==> config.mk <==
export PLATFORM = asap7
export DESIGN_NAME = bnn_conv_sched_flat
export DESIGN_NICKNAME = d
export VERILOG_FILES = /design/src/rtl/bnn_pkg.sv /design/src/rtl/bnn_conv_sched_if.sv /design/src/rtl/bnn_pos_cnt.sv /design/src/rtl/bnn_conv_sched.sv /design/src/flat_wrapper.sv
export SDC_FILE = /design/constraint.sdc
export NUM_CORES = 1
export LEC_CHECK = 0
export ABC_AREA = 1
export BUFFER_PORTS_ARGS = -buffer_cell BUFx2_ASAP7_75t_R
export CORE_AREA = 1 1 10.3 6.8
export CORNER = WC
export CTS_BUF_LIST = BUFx8_ASAP7_75t_R
export DETAILED_ROUTE_END_ITERATION = 7
export DIE_AREA = 0 0 11.3 7.8
export GPL_TIMING_DRIVEN = 0
export PLACE_DENSITY = 0.92
export SYNTH_ARGS = -nofsm -noshare
export SYNTH_HDL_FRONTEND = slang
export SYNTH_SLANG_ARGS = --single-unit
==> constraint.sdc <==
# times in ps, capacitances in fF
create_clock -name iCLK -period 501 [get_ports iCLK]
set_input_delay 0 -clock iCLK [delete_from_list [all_inputs] [get_ports iCLK]]
set_output_delay 0 -clock iCLK [all_outputs]
set_load 3 [all_outputs]
==> src/rtl/bnn_pkg.sv <==
// Shared definitions for the binary 3x3 convolution sequencer.
//  - schedStateT : sequencer FSM states
//  - LINE_W0/1   : pixels per line for the conv2 (sel=0) and conv3 (sel=1) paths
//  - K, WIN_OFS  : kernel size and the row/col offset of the first full window
//  - lineWidth() : line length for a given mode select
package bnn_pkg;

    typedef enum logic [1:0] {
        IDLE   = 2'd0,
        CLEAR  = 2'd1,
        STREAM = 2'd2,
        DRAIN  = 2'd3
    } schedStateT;

    localparam int unsigned LINE_W0 = 16;
    localparam int unsigned LINE_W1 = 14;

    localparam int unsigned K       = 3;
    localparam int unsigned WIN_OFS = K - 1;

    function automatic int unsigned lineWidth(input logic sel);
        return sel ? LINE_W1 : LINE_W0;
    endfunction

endpackage

==> src/rtl/bnn_conv_sched_if.sv <==
// Pixel stream link between the feature-map source and the sequencer.
//  frameReq : 1-cycle pulse from the sequencer, source restarts the map at (0,0)
//  pixValid : source has a pixel on its data lines
//  pixReady : sequencer accepts a pixel
// Handshake: a beat happens on every rising clock edge where pixValid and
// pixReady are both 1. The source may raise pixValid at any time and must hold
// its pixel until the beat; pixReady never depends on pixValid, and neither
// side may retract a pending beat except through reset.
interface bnn_conv_sched_if;
    logic frameReq;
    logic pixValid;
    logic pixReady;

    // Source side
    modport master (
        output pixValid,
        input  pixReady,
        input  frameReq
    );

    // Sequencer side
    modport slave (
        input  pixValid,
        output pixReady,
        output frameReq
    );
endinterface

==> src/rtl/bnn_pos_cnt.sv <==
// Row/column position counter for the pixel stream.
//  iCLK, iRST   : clock, synchronous active-high reset
//  iCLR         : synchronous clear back to (0,0)
//  iADV         : accepted beat, advance one pixel
//  iSEL         : line-mode select (picks the line length)
//  iH           : map height in lines (already clamped)
//  oLAST        : current position is the final pixel of the map
//  oWIN_VALID   : a full 3x3 window ends at the current position
//  oTAG_ROW/COL : output coordinate of that window
module bnn_pos_cnt
    import bnn_pkg::*;
#(
    parameter int CW = 5
) (
    input  logic          iCLK,
    input  logic          iRST,
    input  logic          iCLR,
    input  logic          iADV,
    input  logic          iSEL,
    input  logic [CW-1:0] iH,
    output logic          oLAST,
    output logic          oWIN_VALID,
    output logic [CW-1:0] oTAG_ROW,
    output logic [CW-1:0] oTAG_COL
);

    logic [CW-1:0] row;
    logic [CW-1:0] col;
    logic [CW-1:0] colLast;

    assign colLast = CW'(lineWidth(iSEL) - 1);

    assign oLAST      = (row == iH - CW'(1)) && (col == colLast);
    // Windows straddling the left or top edge are never full.
    assign oWIN_VALID = (row >= CW'(WIN_OFS)) && (col >= CW'(WIN_OFS));
    assign oTAG_ROW   = row - CW'(WIN_OFS);
    assign oTAG_COL   = col - CW'(WIN_OFS);

    always_ff @(posedge iCLK) begin
        if (iRST || iCLR) begin
            row <= '0;
            col <= '0;
        end else if (iADV) begin
            if (col == colLast) begin
                col <= '0;
                row <= row + CW'(1);
            end else begin
                col <= col + CW'(1);
            end
        end
    end

endmodule

==> src/rtl/bnn_conv_sched.sv <==
// Sequencer for the binary 3x3 XNOR/popcount convolution datapath.
// For each output channel it clears the datapath, requests a replay of the
// feature map, streams it under valid/ready, and tags the popcount results
// that correspond to full window positions.
// Ports:
//  iCLK, iRST            : clock, synchronous active-high reset
//  iFRAME_START          : pulse to run one layer (only honoured in IDLE)
//  iMODE, iH             : line mode and map height, captured with iFRAME_START
//  pix (slave)           : frameReq / pixValid / pixReady stream link
//  oCONV_START           : 1-cycle datapath clear
//  oCONV_EN              : datapath shift enable (accepted beat)
//  oSEL                  : latched line mode
//  oW_ADDR               : weight ROM address = current channel
//  oOUT_VALID/ROW/COL/CH : result valid flag and its tag, one cycle after the beat
//  oBUSY, oDONE          : not idle / pulse after the final channel
//  oDBG_STATE            : current FSM state
// Optional build macro BNN_CONV_SCHED_PERF_EN adds oPERF_STALL (stream cycles
// without a pixel) and oPERF_CYC (busy cycles), both saturating at 16'hFFFF.
module bnn_conv_sched
    import bnn_pkg::*;
#(
    parameter int MAX_H = 16,
    parameter int N_CH  = 8,
    parameter int CW    = 5
) (
    input  logic                      iCLK,
    input  logic                      iRST,
    input  logic                      iFRAME_START,
    input  logic                      iMODE,
    input  logic [CW-1:0]             iH,
    bnn_conv_sched_if.slave           pix,
    output logic                      oCONV_START,
    output logic                      oCONV_EN,
    output logic                      oSEL,
    output logic [$clog2(N_CH)-1:0]   oW_ADDR,
    output logic                      oOUT_VALID,
    output logic [CW-1:0]             oOUT_ROW,
    output logic [CW-1:0]             oOUT_COL,
    output logic [$clog2(N_CH)-1:0]   oOUT_CH,
    output logic                      oBUSY,
    output logic                      oDONE,
`ifdef BNN_CONV_SCHED_PERF_EN
    output logic [15:0]               oPERF_STALL,
    output logic [15:0]               oPERF_CYC,
`endif
    output schedStateT                oDBG_STATE
);

    localparam int CHW = $clog2(N_CH);
    localparam logic [CHW-1:0] LAST_CH = CHW'(N_CH - 1);

    schedStateT      state;
    schedStateT      stateNext;
    logic [CW-1:0]   hLat;
    logic [CHW-1:0]  ch;
    logic            beat;
    logic            startAccept;
    logic            lastCh;
    logic            posLast;
    logic            winValid;
    logic [CW-1:0]   tagRow;
    logic [CW-1:0]   tagCol;

    function automatic logic [CW-1:0] clampH(input logic [CW-1:0] h);
        if (h < CW'(K)) return CW'(K);
        if (h > CW'(MAX_H)) return CW'(MAX_H);
        return h;
    endfunction

    assign startAccept = (state == IDLE) && iFRAME_START;
    assign lastCh      = (ch == LAST_CH);
    assign beat        = pix.pixValid && pix.pixReady;
    assign oCONV_EN    = beat;
    assign oW_ADDR     = ch;
    assign oBUSY       = (state != IDLE);
    assign oDBG_STATE  = state;

    bnn_pos_cnt #(.CW(CW)) uPos (
        .iCLK       (iCLK),
        .iRST       (iRST),
        .iCLR       (state == CLEAR),
        .iADV       (beat),
        .iSEL       (oSEL),
        .iH         (hLat),
        .oLAST      (posLast),
        .oWIN_VALID (winValid),
        .oTAG_ROW   (tagRow),
        .oTAG_COL   (tagCol)
    );

    always_comb begin
        stateNext    = state;
        pix.pixReady = 1'b0;
        pix.frameReq = 1'b0;
        oCONV_START  = 1'b0;
        case (state)
            IDLE: begin
                if (iFRAME_START) stateNext = CLEAR;
            end
            CLEAR: begin
                oCONV_START  = 1'b1;
                pix.frameReq = 1'b1;
                stateNext    = STREAM;
            end
            STREAM: begin
                pix.pixReady = 1'b1;
                if (beat && posLast) stateNext = DRAIN;
            end
            DRAIN: begin
                stateNext = lastCh ? IDLE : CLEAR;
            end
            default: stateNext = IDLE;
        endcase
    end

    always_ff @(posedge iCLK) begin
        if (iRST) begin
            state      <= IDLE;
            hLat       <= '0;
            oSEL       <= 1'b0;
            ch         <= '0;
            oOUT_VALID <= 1'b0;
            oOUT_ROW   <= '0;
            oOUT_COL   <= '0;
            oOUT_CH    <= '0;
            oDONE      <= 1'b0;
        end else begin
            state      <= stateNext;
            // oDONE lands in the first IDLE cycle, after the last result has
            // left the output register during DRAIN.
            oDONE      <= (state == DRAIN) && lastCh;
            // The datapath output register is one cycle behind the beat, so
            // the tag is registered to line up with it.
            oOUT_VALID <= beat && winValid;
            if (beat && winValid) begin
                oOUT_ROW <= tagRow;
                oOUT_COL <= tagCol;
                oOUT_CH  <= ch;
            end
            if (startAccept) begin
                oSEL <= iMODE;
                hLat <= clampH(iH);
                ch   <= '0;
            end
            // Channel only moves in DRAIN so weights are stable through
            // CLEAR and STREAM; it wraps to 0 after the final channel.
            if (state == DRAIN) begin
                ch <= lastCh ? '0 : ch + CHW'(1);
            end
        end
    end

`ifdef BNN_CONV_SCHED_PERF_EN
    always_ff @(posedge iCLK) begin
        if (iRST || startAccept) begin
            oPERF_STALL <= '0;
            oPERF_CYC   <= '0;
        end else begin
            if (oBUSY && (oPERF_CYC != 16'hFFFF)) begin
                oPERF_CYC <= oPERF_CYC + 16'd1;
            end
            if ((state == STREAM) && !pix.pixValid && (oPERF_STALL != 16'hFFFF)) begin
                oPERF_STALL <= oPERF_STALL + 16'd1;
            end
        end
    end
`endif

endmodule

==> src/flat_wrapper.sv <==
// flat-port wrapper written by rule: the top's interface ports become plain ports
module bnn_conv_sched_flat import bnn_pkg::*;
#(
    parameter int MAX_H = 16,
    parameter int N_CH  = 8,
    parameter int CW    = 5
)
  (iCLK, iRST, iFRAME_START, iMODE, iH, oCONV_START, oCONV_EN, oSEL, oW_ADDR, oOUT_VALID, oOUT_ROW, oOUT_COL, oOUT_CH, oBUSY, oDONE, oDBG_STATE, pix_pixValid, pix_pixReady, pix_frameReq);
  bnn_conv_sched_if pix_i ();
  input  logic iCLK;
  input  logic iRST;
  input  logic iFRAME_START;
  input  logic iMODE;
  input  logic [CW-1:0] iH;
  output logic oCONV_START;
  output logic oCONV_EN;
  output logic oSEL;
  output logic [$clog2(N_CH)-1:0] oW_ADDR;
  output logic oOUT_VALID;
  output logic [CW-1:0] oOUT_ROW;
  output logic [CW-1:0] oOUT_COL;
  output logic [$clog2(N_CH)-1:0] oOUT_CH;
  output logic oBUSY;
  output logic oDONE;
  output schedStateT oDBG_STATE;
  input wire logic [$bits(pix_i.pixValid)-1:0] pix_pixValid;
  output wire logic [$bits(pix_i.pixReady)-1:0] pix_pixReady;
  output wire logic [$bits(pix_i.frameReq)-1:0] pix_frameReq;
  assign pix_i.pixValid = pix_pixValid;
  assign pix_pixReady = pix_i.pixReady;
  assign pix_frameReq = pix_i.frameReq;
  bnn_conv_sched #(.MAX_H(MAX_H), .N_CH(N_CH), .CW(CW)) u_core (.iCLK(iCLK), .iRST(iRST), .iFRAME_START(iFRAME_START), .iMODE(iMODE), .iH(iH), .pix(pix_i), .oCONV_START(oCONV_START), .oCONV_EN(oCONV_EN), .oSEL(oSEL), .oW_ADDR(oW_ADDR), .oOUT_VALID(oOUT_VALID), .oOUT_ROW(oOUT_ROW), .oOUT_COL(oOUT_COL), .oOUT_CH(oOUT_CH), .oBUSY(oBUSY), .oDONE(oDONE), .oDBG_STATE(oDBG_STATE));
endmodule
==> results of run 1 <==
flip-flops by register name, indices dropped and copies added (netlist names), 2 cells and up:
name / cells
u_core.hLat: 5
u_core.oDBG_STATE: 2
u_core.oOUT_CH: 3
u_core.oOUT_COL: 5
u_core.oOUT_ROW: 5
u_core.oW_ADDR: 3
u_core.uPos.col: 5
u_core.uPos.row: 5
cell type report:
cell class	count	area, um^2	area share
repair buffers	43	3.13	0.0913
well taps	42	1.22	0.0357
clock buffers	5	0.875	0.0255
flip-flops and latches	36	10.5	0.306
plain buffers	8	0.846	0.0246
clock inverters	3	0.175	0.00510
inverters	48	2.25	0.0654
multi-input cells	145	15.3	0.446
worst max-delay path, cell delays in order, from the launching register on:
cell      delay, ps
DFFHQNx1        125
NOR2x2           54
NAND2x2          42
AO21x2           41
NOR2x2           28
BUFx6f           39
AO21x1           38
AOI21x1          20
routing by layer:
layer	vias up	track usage	wire length (um)
M7	-	0	0
M6	0	0	0
M5	0	0.0321	23
M4	25	0.0296	51
M3	92	0.140	215
M2	978	0.175	213
M1	841	-	-
how the worst max path moves through the flow:
stage,from,endpoint,cells after the start
2_1_floorplan,u_core.oDBG_STATE[0]$_SDFFE_PP0P_,u_core.oOUT_COL[4]$_SDFFE_PP0P_,8
3_3_place_gp,u_core.oDBG_STATE[1]$_SDFFE_PP0P_,u_core.oOUT_COL[4]$_SDFFE_PP0P_,7
3_5_place_dp,u_core.oDBG_STATE[1]$_SDFFE_PP0P_,u_core.oOUT_COL[2]$_SDFFE_PP0P_,7
4_1_cts,u_core.oDBG_STATE[1]$_SDFFE_PP0P_,u_core.oOUT_COL[2]$_SDFFE_PP0P_,7
5_1_grt,u_core.oDBG_STATE[1]$_SDFFE_PP0P_,u_core.oOUT_ROW[2]$_SDFFE_PP0P_,7
6_report,u_core.oDBG_STATE[1]$_SDFFE_PP0P_,u_core.oOUT_COL[1]$_SDFFE_PP0P_,7
stage by stage:
| stage | cells | util | instance area, um^2 |
|---|---|---|---|
| 5_1_grt | 330 | 0.656 | 34.3 |
| 4_1_cts | 330 | 0.656 | 34.3 |
| 6_report | 330 | 0.656 | 34.3 |
| 3_5_place_dp | 314 | 0.624 | 32.7 |
| 2_1_floorplan | 237 | - | 28.9 |
| 3_3_place_gp | 314 | 0.624 | 32.7 |
synth_stat cells, types with 2 or more instances:
master | n | area share
INVx1 | 43 | 0.065
DFFHQNx1 | 36 | 0.36
NOR2x1 | 25 | 0.076
AO21x1 | 19 | 0.057
AOI21x1 | 18 | 0.073
NAND2x1 | 14 | 0.042
AND3x1 | 10 | 0.030
OA21x2 | 10 | 0.035
AND2x2 | 9 | 0.027
XOR2x2 | 8 | 0.044
BUFx2 | 6 | 0.015
OAI21x1 | 5 | 0.020
AO22x1 | 4 | 0.018
NAND2x2 | 4 | 0.020
NOR2x2 | 4 | 0.020
OR3x1 | 4 | 0.012
NAND3x1 | 3 | 0.017
AOI211x1 | 2 | 0.012
INVx2 | 2 | 0.0040
INVx3 | 2 | 0.0050
NOR3x1 | 2 | 0.011
logic make-up (layout without fill, tap and decap cells):
group | count (synthesis) | count (layout) | share of synthesized area
xor gates and xnor gates | 8 | 8 | 0.0444
and+or+nand+nor | 77 | 77 | 0.262
AOI/OAI and AO/OA | 60 | 60 | 0.223
buffers and inverters | 56 | 107 | 0.107
DFF | 36 | 36 | 0.363
report_power, final:
| group | leakage (uW) | internal [uW] | total (uW) | switching [uW] |
|---|---|---|---|---|
| sequential | 0.0918 | 70.2 | 73.7 | 3.38 |
| combinational | 0.352 | 13.1 | 30.5 | 17.0 |
| clock | 0.0186 | 27.9 | 51.9 | 24.1 |
| total | 0.463 | 111 | 156 | 44.5 |
==> run summary, run 1 <==
Outcome = complete, no violations
Sequential area share after synthesis = 0.363
Synth Flop Type = DFFHQNx1
Most frequent cells in the layout = BUFx2, INVx1, DFFHQNx1, NOR2x1, AO21x1
CP Class = reg2reg
Post-route minimum period = 410 ps
Leakage power = 0.463 uW
Share of layout cells above drive strength 1 = 0.354
TritonRoute pass-1 iters = 2
DRC Markers = 0
Routability cong. = 0.502
Hold path depth = 4
Post-DP HPWL = 397 um
Longest Clk Path Bufs = 2
Leading cell type in the layout, fill and taps excluded = BUFx2
ANT cells = 0
Hold Vio Cnt, Final = 0
Detailed Route WL = 503 um
Vias in the first global route = 1896
Post-synth cell types = 28
Worst r2r dst = u_core.oOUT_COL[1]$_SDFFE_PP0P_
Flop2flop setup slack = 91 ps
Period utilization = 0.819
Final setup violation count = 0
Peak supply drop = 2.52 mV
Syn avg cell area = 0.122 um^2
H-Tree Depth = 2
Layout area overhead = 18.7%
Cells after Synth = 237
Setup repair after global routing missed its margin = no
R2R cell count = 7
Tot Pwr = 156 uW
Synth Net Count = 247
I/O pin total = 36
Slew HR = 0.628
Crit path DAT = 458 ps
Avg WL per Cell = 1.52 um
CTS Sinks = 36
First-pass GRT wire length = 833 um
Required time of the critical path = 548 ps
Nets = 297
Hold Buf Count CTS = 8
Max_cap viols = 0
Detailed Route Iter0 Violations = 42
Syn Std Cell Area = 28.9 um^2
Clk Latency, worst-skew pair = 68 ps
Row count = 21
Pins over their slew limit = 0
Via/cell ratio = 5.87
Core ar. = 52.4 um^2
Worst hold path startpoint = iRST
Worst-path clk slew = 23 ps
Fillers = 267
Dpl ws = 91.1 ps
Max Clock Freq = 2.44 GHz
Inserted Clock Buffers = 5
Asr flop ratio synth = 0
Via count = 1936
Largest net degree at the start of global routing = 12
Min-delay worst type = in2reg
Crit Reg-Reg Startpoint = u_core.oDBG_STATE[1]$_SDFFE_PP0P_
Die Ht = 7.80 um
Ys Warns = 1
Total GRT Usage = 0.0762
Worst Tran Pin Value = 119 ps
Die width = 11.3 um
Critical path capture point type = flip-flop
Post-CTS setup buffer count = 0
Power Density = 4550 nW/um^2
Initial Util = 0.552
GRT overflow = 0
Hold Slack = 9.16 ps
Synthesis-stage register bit count = 36
TritonCTS clock tree = done
Clk_skew = 2.88 ps
Setup_tns = 0 ps
Final ANT Viol Nets = 0
# resized after CTS = 0
Root Driver = BUFx8
Count of buffers from port buffering = 35
Setup crit start kind = flip-flop
Die Area = 88.1 um^2
Hold path endpoint = u_core.oOUT_CH[2]$_SDFFE_PP0P_
Maximum net fanout on the critical path = 10
Setup ws final = 90.7 ps
(Power assumes the default switching activity.)
==> inputs of run 2 (changes only) <==
--- a/config.mk
+++ b/config.mk
@@ -7,13 +7,13 @@
 export LEC_CHECK = 0
 export ABC_AREA = 1
 export BUFFER_PORTS_ARGS = -buffer_cell BUFx2_ASAP7_75t_R
-export CORE_AREA = 1 1 10.3 6.8
+export CORE_AREA = 1 1 10.7 7.1
 export CORNER = WC
 export CTS_BUF_LIST = BUFx8_ASAP7_75t_R
 export DETAILED_ROUTE_END_ITERATION = 7
-export DIE_AREA = 0 0 11.3 7.8
+export DIE_AREA = 0 0 11.7 8.1
 export GPL_TIMING_DRIVEN = 0
-export PLACE_DENSITY = 0.92
+export PLACE_DENSITY = 0.89
 export SYNTH_ARGS = -nofsm -noshare
 export SYNTH_HDL_FRONTEND = slang
 export SYNTH_SLANG_ARGS = --single-unit
==> constraint.sdc (replaced) <==
# times in ps, capacitances in fF
create_clock -name iCLK -period 365 [get_ports iCLK]
set_input_delay 0 -clock iCLK [delete_from_list [all_inputs] [get_ports iCLK]]
set_output_delay 0 -clock iCLK [all_outputs]
set_load 3 [all_outputs]
==> run 2 against run 1 <==
The run now ends with negative setup slack unresolved. Die area rose by 7.5%. Sequential power rose by 36%. Clock power rose by 37%. Fmax rose by 12%. Core utilization fell by 3.5 points. Largest power group unchanged. Highest routed layer unchanged.
==> run summary, run 2 (synthesis results as in run 1) <==
Outcome = complete, but fails checks
Violated checks = negative setup slack
Detailed Route WL = 519 um (+3.2%)
Row count = 22 (+4.8%)
Switch Pwr = 61.3 uW (+38%)
CP Class = reg2reg
Leading cell type in the layout, fill and taps excluded = BUFx2
Worst r2r dst = u_core.oOUT_COL[4]$_SDFFE_PP0P_
Maximum net fanout on the critical path = 7 (-3)
Nets = 310 (+4.4%)
Setup repair after global routing missed its margin = yes
DRC Markers = 0 (unchanged)
Max Clock Freq = 2.74 GHz (+12%)
Wire length on M2 = 222 um (+4.2%)
Final Cell Area = 35.6 um^2 (+3.8%)
CTS Sinks = 36 (unchanged)
Sw Ratio = 0.282 (-0.00309)
GRT overflow = 0 (unchanged)
Fillers = 300 (+12%)
Largest net degree at the start of global routing = 13 (+1)
Power Density = 6100 nW/um^2 (+34%)
Die Area = 94.8 um^2 (+7.5%)
Post-DP HPWL = 393 um (-1.2%)
Peak supply drop = 3.90 mV (+55%)
Pins over their slew limit = 0 (unchanged)
Critical path endpoint = u_core.oOUT_COL[4]$_SDFFE_PP0P_
Leakage power = 0.495 uW (+6.9%)
Critical path origin = u_core.uPos.col[1]$_SDFFE_PP0P_
Routability cong. = 0.533 (+6.2%)
Comb power frac = 0.210 (+0.015)
Max_cap viols = 0 (unchanged)
I/O pin total = 36 (unchanged)
R2R cell count = 8 (+1)
Avg WL per Cell = 1.50 um (-1.3%)
Clk Latency, worst-skew pair = 67 ps (about the same)
Final ANT Viol Nets = 0 (unchanged)
ANT cells = 0 (unchanged)
Area after DPL = 32.7 um^2 (+0.18%)
Hold Vio Cnt, Final = 0 (unchanged)
Routed wl M3 = 229 um (+6.5%)
Longest Clk Path Bufs = 2 (unchanged)
Crit Reg-Reg Startpoint = u_core.uPos.col[1]$_SDFFE_PP0P_
Via count = 2079 (+7.4%)
Die Ht = 8.10 um (+3.8%)
Final setup violation count = 2 (+2)
Flop2flop setup slack = -0.4 ps (-91 ps)
Part of the power in registers = 0.462 (-0.010)
Detailed Route Iter0 Violations = 44 (+4.8%)
TritonRoute pass-1 iters = 3 (+1)
Share of layout cells above drive strength 1 = 0.405 (+0.0511)
Core ar. = 57.4 um^2 (+9.7%)
Root Driver = BUFx8
Worst Tran Pin Value = 93.8 ps (-25.3 ps)
Most frequent cells in the layout = BUFx2, INVx1, DFFHQNx1, NOR2x1, AO21x1
Worst-path clk slew = 23 ps (about the same)
Critical path capture point type = flip-flop
Vias in the first global route = 1919 (+1.2%)
Layout area overhead = 23.2%
Proportion of power drawn by the clock network = 0.327 (-0.006)
Setup ws final = -0.392 ps (-91.1 ps)
Slew HR = 0.707 (+0.0790)
Via/cell ratio = 6.03 (+2.7%)
Setup crit start kind = flip-flop
First-pass GRT wire length = 851 um (+2.2%)
Initial Util = 0.504 (-0.0487)
DR WL M4 = 56 um (+9.8%)
Crit path DAT = 414 ps (-43 ps)
Period utilization = 1.00 (+0.182)
Required time of the critical path = 414 ps (-134 ps)
Post-route minimum period = 365 ps (-44.9 ps)
Die width = 11.7 um (+3.5%)
Min-delay worst type = in2reg
TritonCTS clock tree = done
Total GRT Usage = 0.0696 (-0.00658)
H-Tree Depth = 2 (unchanged)
Internal power = 156 uW (+40%)
Tot Pwr = 217 uW (+39%)
Inserted Clock Buffers = 5 (unchanged)
Clk_skew = 3.31 ps (+0.427 ps)
Count of buffers from port buffering = 35 (unchanged)
-- run 2: cell count changes in the layout (fill, tap and decap cells not counted), sizes merged --
cell	previous run	this run
BUF	56	69
-- run 2: worst min-delay path by stage --
stage,startpoint,endpoint,slack (ps),cells after the start
detailed placement,iMODE,u_core.oSEL$_SDFFE_PP0P_,44,2
floorplan,iRST,u_core.oOUT_CH[1]$_SDFFE_PP0P_,13,2
CTS,iRST,u_core.oOUT_ROW[0]$_SDFFE_PP0P_,10,4
global route,iH[4],u_core.hLat[4]$_SDFFE_PP0P_,8,4
finish,iH[4],u_core.hLat[4]$_SDFFE_PP0P_,3,4
global placement,iMODE,u_core.oSEL$_SDFFE_PP0P_,44,2
-- run 2: power by group through the flow --
stage | registers, uW | logic [uW] | clock network [uW]
2_1_floorplan | 104 | 31.9 | 0
5_1_grt | 101 | 47.8 | 75.3
6_report | 100 | 45.7 | 71.1
4_1_cts | 100 | 45.4 | 71.9
3_5_place_dp | 104 | 40.3 | 0
3_3_place_gp | 104 | 39.8 | 0
-- run 2: cell type report --
cell class / instances / area (um^2) / area share
tap: 44 / 1.28 / 0.0360
inverter: 48 / 2.29 / 0.0642
clock inverter: 3 / 0.219 / 0.00614
timing repair buffer: 56 / 4.20 / 0.118
clock buffer: 5 / 0.875 / 0.0245
buffer: 8 / 0.860 / 0.0241
multi-input combinational: 145 / 15.4 / 0.432
sequential: 36 / 10.5 / 0.295
-- run 2: metal layers --
| metal | GRT usage | vias to the layer above | share of wire |
|---|---|---|---|
| M1 | - | 867 | - |
| M3 | 0.126 | 100 | 0.44 |
| M2 | 0.167 | 1095 | 0.43 |
| M5 | 0.0155 | 0 | 0.019 |
| M6 | 0 | 0 | 0 |
| M4 | 0.0331 | 17 | 0.11 |
| M7 | 0 | - | 0 |
-- run 2: worst max-delay path: stages (launching register included) --
cell and delay [ps]:
DFFHQNx1 73, BUFx3 43, NAND2x1 31, NOR2x1 31, AO21x2 49, NOR2x2 30
INVx3 26, NAND2x1 21, AND3x2 43
-- run 2: what timing repair did --
| action | in CTS | in global routing |
|---|---|---|
| endpoints found under the setup margin | 29 | 21 |
| setup buffers | 10 | 2 |
| pin swaps | 1 | 6 |
| hold endpoints to repair | 9 | 0 |
| gates cloned | 1 | 0 |
| hold buffers | 8 | 0 |
| gates resized for setup | 8 | 2 |
-- run 2: per-stage QoR --
stage               cells  setup TNS [ps]  utilization  setup WS [ps]  hold slack, ps
floorplan             237            -605            -          -39.0            13.2
global placement      316            -782        0.570          -46.3            44.3
detailed placement    316            -782        0.570          -45.0            44.3
CTS                   343          -0.397        0.617         -0.397            10.3
global route          345            -155        0.621          -13.1            7.74
finish                345          -0.690        0.621         -0.392            2.92
==> inputs of run 3 (changes only) <==
--- a/config.mk
+++ b/config.mk
@@ -7,13 +7,16 @@
 export LEC_CHECK = 0
 export ABC_AREA = 1
 export BUFFER_PORTS_ARGS = -buffer_cell BUFx2_ASAP7_75t_R
-export CORE_AREA = 1 1 10.7 7.1
+export CELL_PAD_IN_SITES_DETAIL_PLACEMENT = 1
+export CELL_PAD_IN_SITES_GLOBAL_PLACEMENT = 1
+export CORE_AREA = 1 1 11.1 7.3
 export CORNER = WC
 export CTS_BUF_LIST = BUFx8_ASAP7_75t_R
 export DETAILED_ROUTE_END_ITERATION = 7
-export DIE_AREA = 0 0 11.7 8.1
+export DIE_AREA = 0 0 12.1 8.3
 export GPL_TIMING_DRIVEN = 0
-export PLACE_DENSITY = 0.89
+export PLACE_DENSITY = 0.95
+export SETUP_SLACK_MARGIN = 40.0
 export SYNTH_ARGS = -nofsm -noshare
 export SYNTH_HDL_FRONTEND = slang
 export SYNTH_SLANG_ARGS = --single-unit
==> constraint.sdc (replaced) <==
# times in ps, capacitances in fF
create_clock -name iCLK -period 440 [get_ports iCLK]
set_input_delay 0 -clock iCLK [delete_from_list [all_inputs] [get_ports iCLK]]
set_output_delay 0 -clock iCLK [all_outputs]
set_load 3 [all_outputs]
==> run 3 against run 2 <==
The flow now finishes without violations. Worst setup slack better by 51 ps. Cell count is 0.87% lower. Clock-buffer cell count stayed put. Via count is 1.6% lower. Wire length is 11% higher. Global-route usage is 0.46 points higher. Largest cell class unchanged. Highest routed layer unchanged.
==> run summary, run 3 (synthesis results as in run 1) <==
Setup repair after global routing missed its margin = no
TritonRoute pass-1 iters = 3 (unchanged)
Via/cell ratio = 5.98 (-0.72%)
Critical path origin = u_core.oDBG_STATE[0]$_SDFFE_PP0P_
Area occupied by multi-input gates = 15.3 um^2 (-0.38%)
Outcome = complete, no violations
Final Cell Area = 35.1 um^2 (-1.5%)
Detailed Route Iter0 Violations = 56 (+27%)
Count of buffers from port buffering = 35 (unchanged)
Peak supply drop = 3.23 mV (-17%)
Largest net degree at the start of global routing = 13 (unchanged)
Crit path DAT = 436 ps (+22 ps)
Clk_skew = 2.83 ps (-0.482 ps)
Power Density = 5170 nW/um^2 (-15%)
Share of layout cells above drive strength 1 = 0.385 (-0.0202)
First-pass GRT wire length = 957 um (+12%)
Most frequent cells in the layout = BUFx2, INVx1, DFFHQNx1, NOR2x1, AO21x1
Longest Clk Path Bufs = 2 (unchanged)
Inserted Clock Buffers = 5 (unchanged)
Tot Pwr = 182 uW (-16%)
Setup crit start kind = flip-flop
Max_cap viols = 0 (unchanged)
Final ANT Viol Nets = 0 (unchanged)
Min-delay worst type = in2reg
Slew HR = 0.720 (+0.0134)
Row count = 23 (+4.5%)
Maximum net fanout on the critical path = 10 (+3)
Post-route minimum period = 390 ps (+24.4 ps)
Worst hold path startpoint = iRST
Required time of the critical path = 487 ps (+73 ps)
Clk Latency, worst-skew pair = 67 ps (about the same)
CP Class = reg2reg
Avg WL per Cell = 1.69 um (+12%)
DRC Markers = 0 (unchanged)
Hold Vio Cnt, Final = 0 (unchanged)
Critical path capture point type = flip-flop
Area after DPL = 32.8 um^2 (+0.18%)
Die width = 12.1 um (+3.4%)
Leakage power = 0.477 uW (-3.5%)
Worst-path clk slew = 24 ps (about the same)
Fillers = 463 (+54%)
Flop2flop setup slack = 50 ps (+51 ps)
Final setup violation count = 0 (-2)
Post-DP HPWL = 450 um (+15%)
Nets = 305 (-1.6%)
Hold Slack = 12.7 ps (+9.75 ps)
Period utilization = 0.886 (-0.115)
H-Tree Depth = 2 (unchanged)
Total GRT Usage = 0.0741 (+0.00456)
CTS Sinks = 36 (unchanged)
GRT overflow = 0 (unchanged)
Pins over their slew limit = 0 (unchanged)
Storage element area = 10.5 um^2 (unchanged)
Routability cong. = 0.514 (-3.5%)
ANT cells = 0 (unchanged)
Crit Reg-Reg Startpoint = u_core.oDBG_STATE[0]$_SDFFE_PP0P_
I/O pin total = 36 (unchanged)
Die Ht = 8.30 um (+2.5%)
Layout area overhead = 21.4%
Leading cell type in the layout, fill and taps excluded = BUFx2
Core Util, Final = 0.563 (-0.0577)
Via count = 2046 (-1.6%)
Die Area = 100 um^2 (+6.0%)
Root Driver = BUFx8
Setup_tns = 0 ps (+0.690 ps)
Max Clock Freq = 2.57 GHz (-6.2%)
Vias in the first global route = 2062 (+7.5%)
Core ar. = 62.4 um^2 (+8.6%)
Detailed Route WL = 577 um (+11%)
Initial Util = 0.464 (-0.0400)
TritonCTS clock tree = done
Worst Tran Pin Value = 89.5 ps (-4.29 ps)
run 3: cell count changes in the layout (fill, tap and decap cells not counted), sizes merged:
cell,previous run,this run
BUF,69,64
run 3: final timing paths:
path / endpoint / depth (start not counted)
max: u_core.oOUT_ROW[3]$_SDFFE_PP0P_ / 8
min: u_core.oOUT_CH[1]$_SDFFE_PP0P_ / 4
max reg2reg: u_core.oOUT_ROW[3]$_SDFFE_PP0P_ / 8
min reg2reg: u_core.oOUT_CH[0]$_SDFFE_PP0P_ / 1
run 3: worst max-delay path: stages (launching register included):
cell,delay [ps]
DFFHQNx2,118
INVx5,22
NOR2x2,23
NAND2x2,40
AO21x2,42
NOR2x2,26
BUFx6f,37
AO21x1,38
AOI21x1,21
run 3: per-stage QoR:
| stage | setup WS (ps) | cells |
|---|---|---|
| floorplan | 36.0 | 237 |
| global placement | 33.7 | 318 |
| detailed placement | 28.3 | 318 |
| CTS | 45.3 | 337 |
| global route | 38.4 | 342 |
| finish | 50.3 | 342 |
run 3: where the power goes:
part | internal, uW | switching, uW
Sequential | 80.2 | 3.59
Combinational | 16.3 | 20.6
Clock | 32.3 | 28.2
Total | 129 | 52.4
run 3: final cells by class:
| class | instances | share of cell area |
|---|---|---|
| clock inverters | 3 | 0.00623 |
| repair buffers | 51 | 0.106 |
| flip-flops and latches | 36 | 0.300 |
| well taps | 46 | 0.0382 |
| plain buffers | 8 | 0.0241 |
| inverters | 48 | 0.0644 |
| clock buffers | 5 | 0.0249 |
| multi-input cells | 145 | 0.436 |
run 3: what timing repair did:
action	in CTS	in global routing
hold buffers	9	0
endpoints found under the setup margin	13	12
resized for setup	2	1
pin swaps	0	1
setup buffers	2	5
cloned	0	0
endpoints found under the hold margin	9	0
run 3: routing by layer:
layer / global-route usage / vias up / wire (um)
M1: - / 857 / -
M2: 0.168 / 1096 / 255
M3: 0.146 / 71 / 271
M4: 0.0220 / 22 / 30
M5: 0.0249 / 0 / 20
M6: 0 / 0 / 0
M7: 0 / - / 0
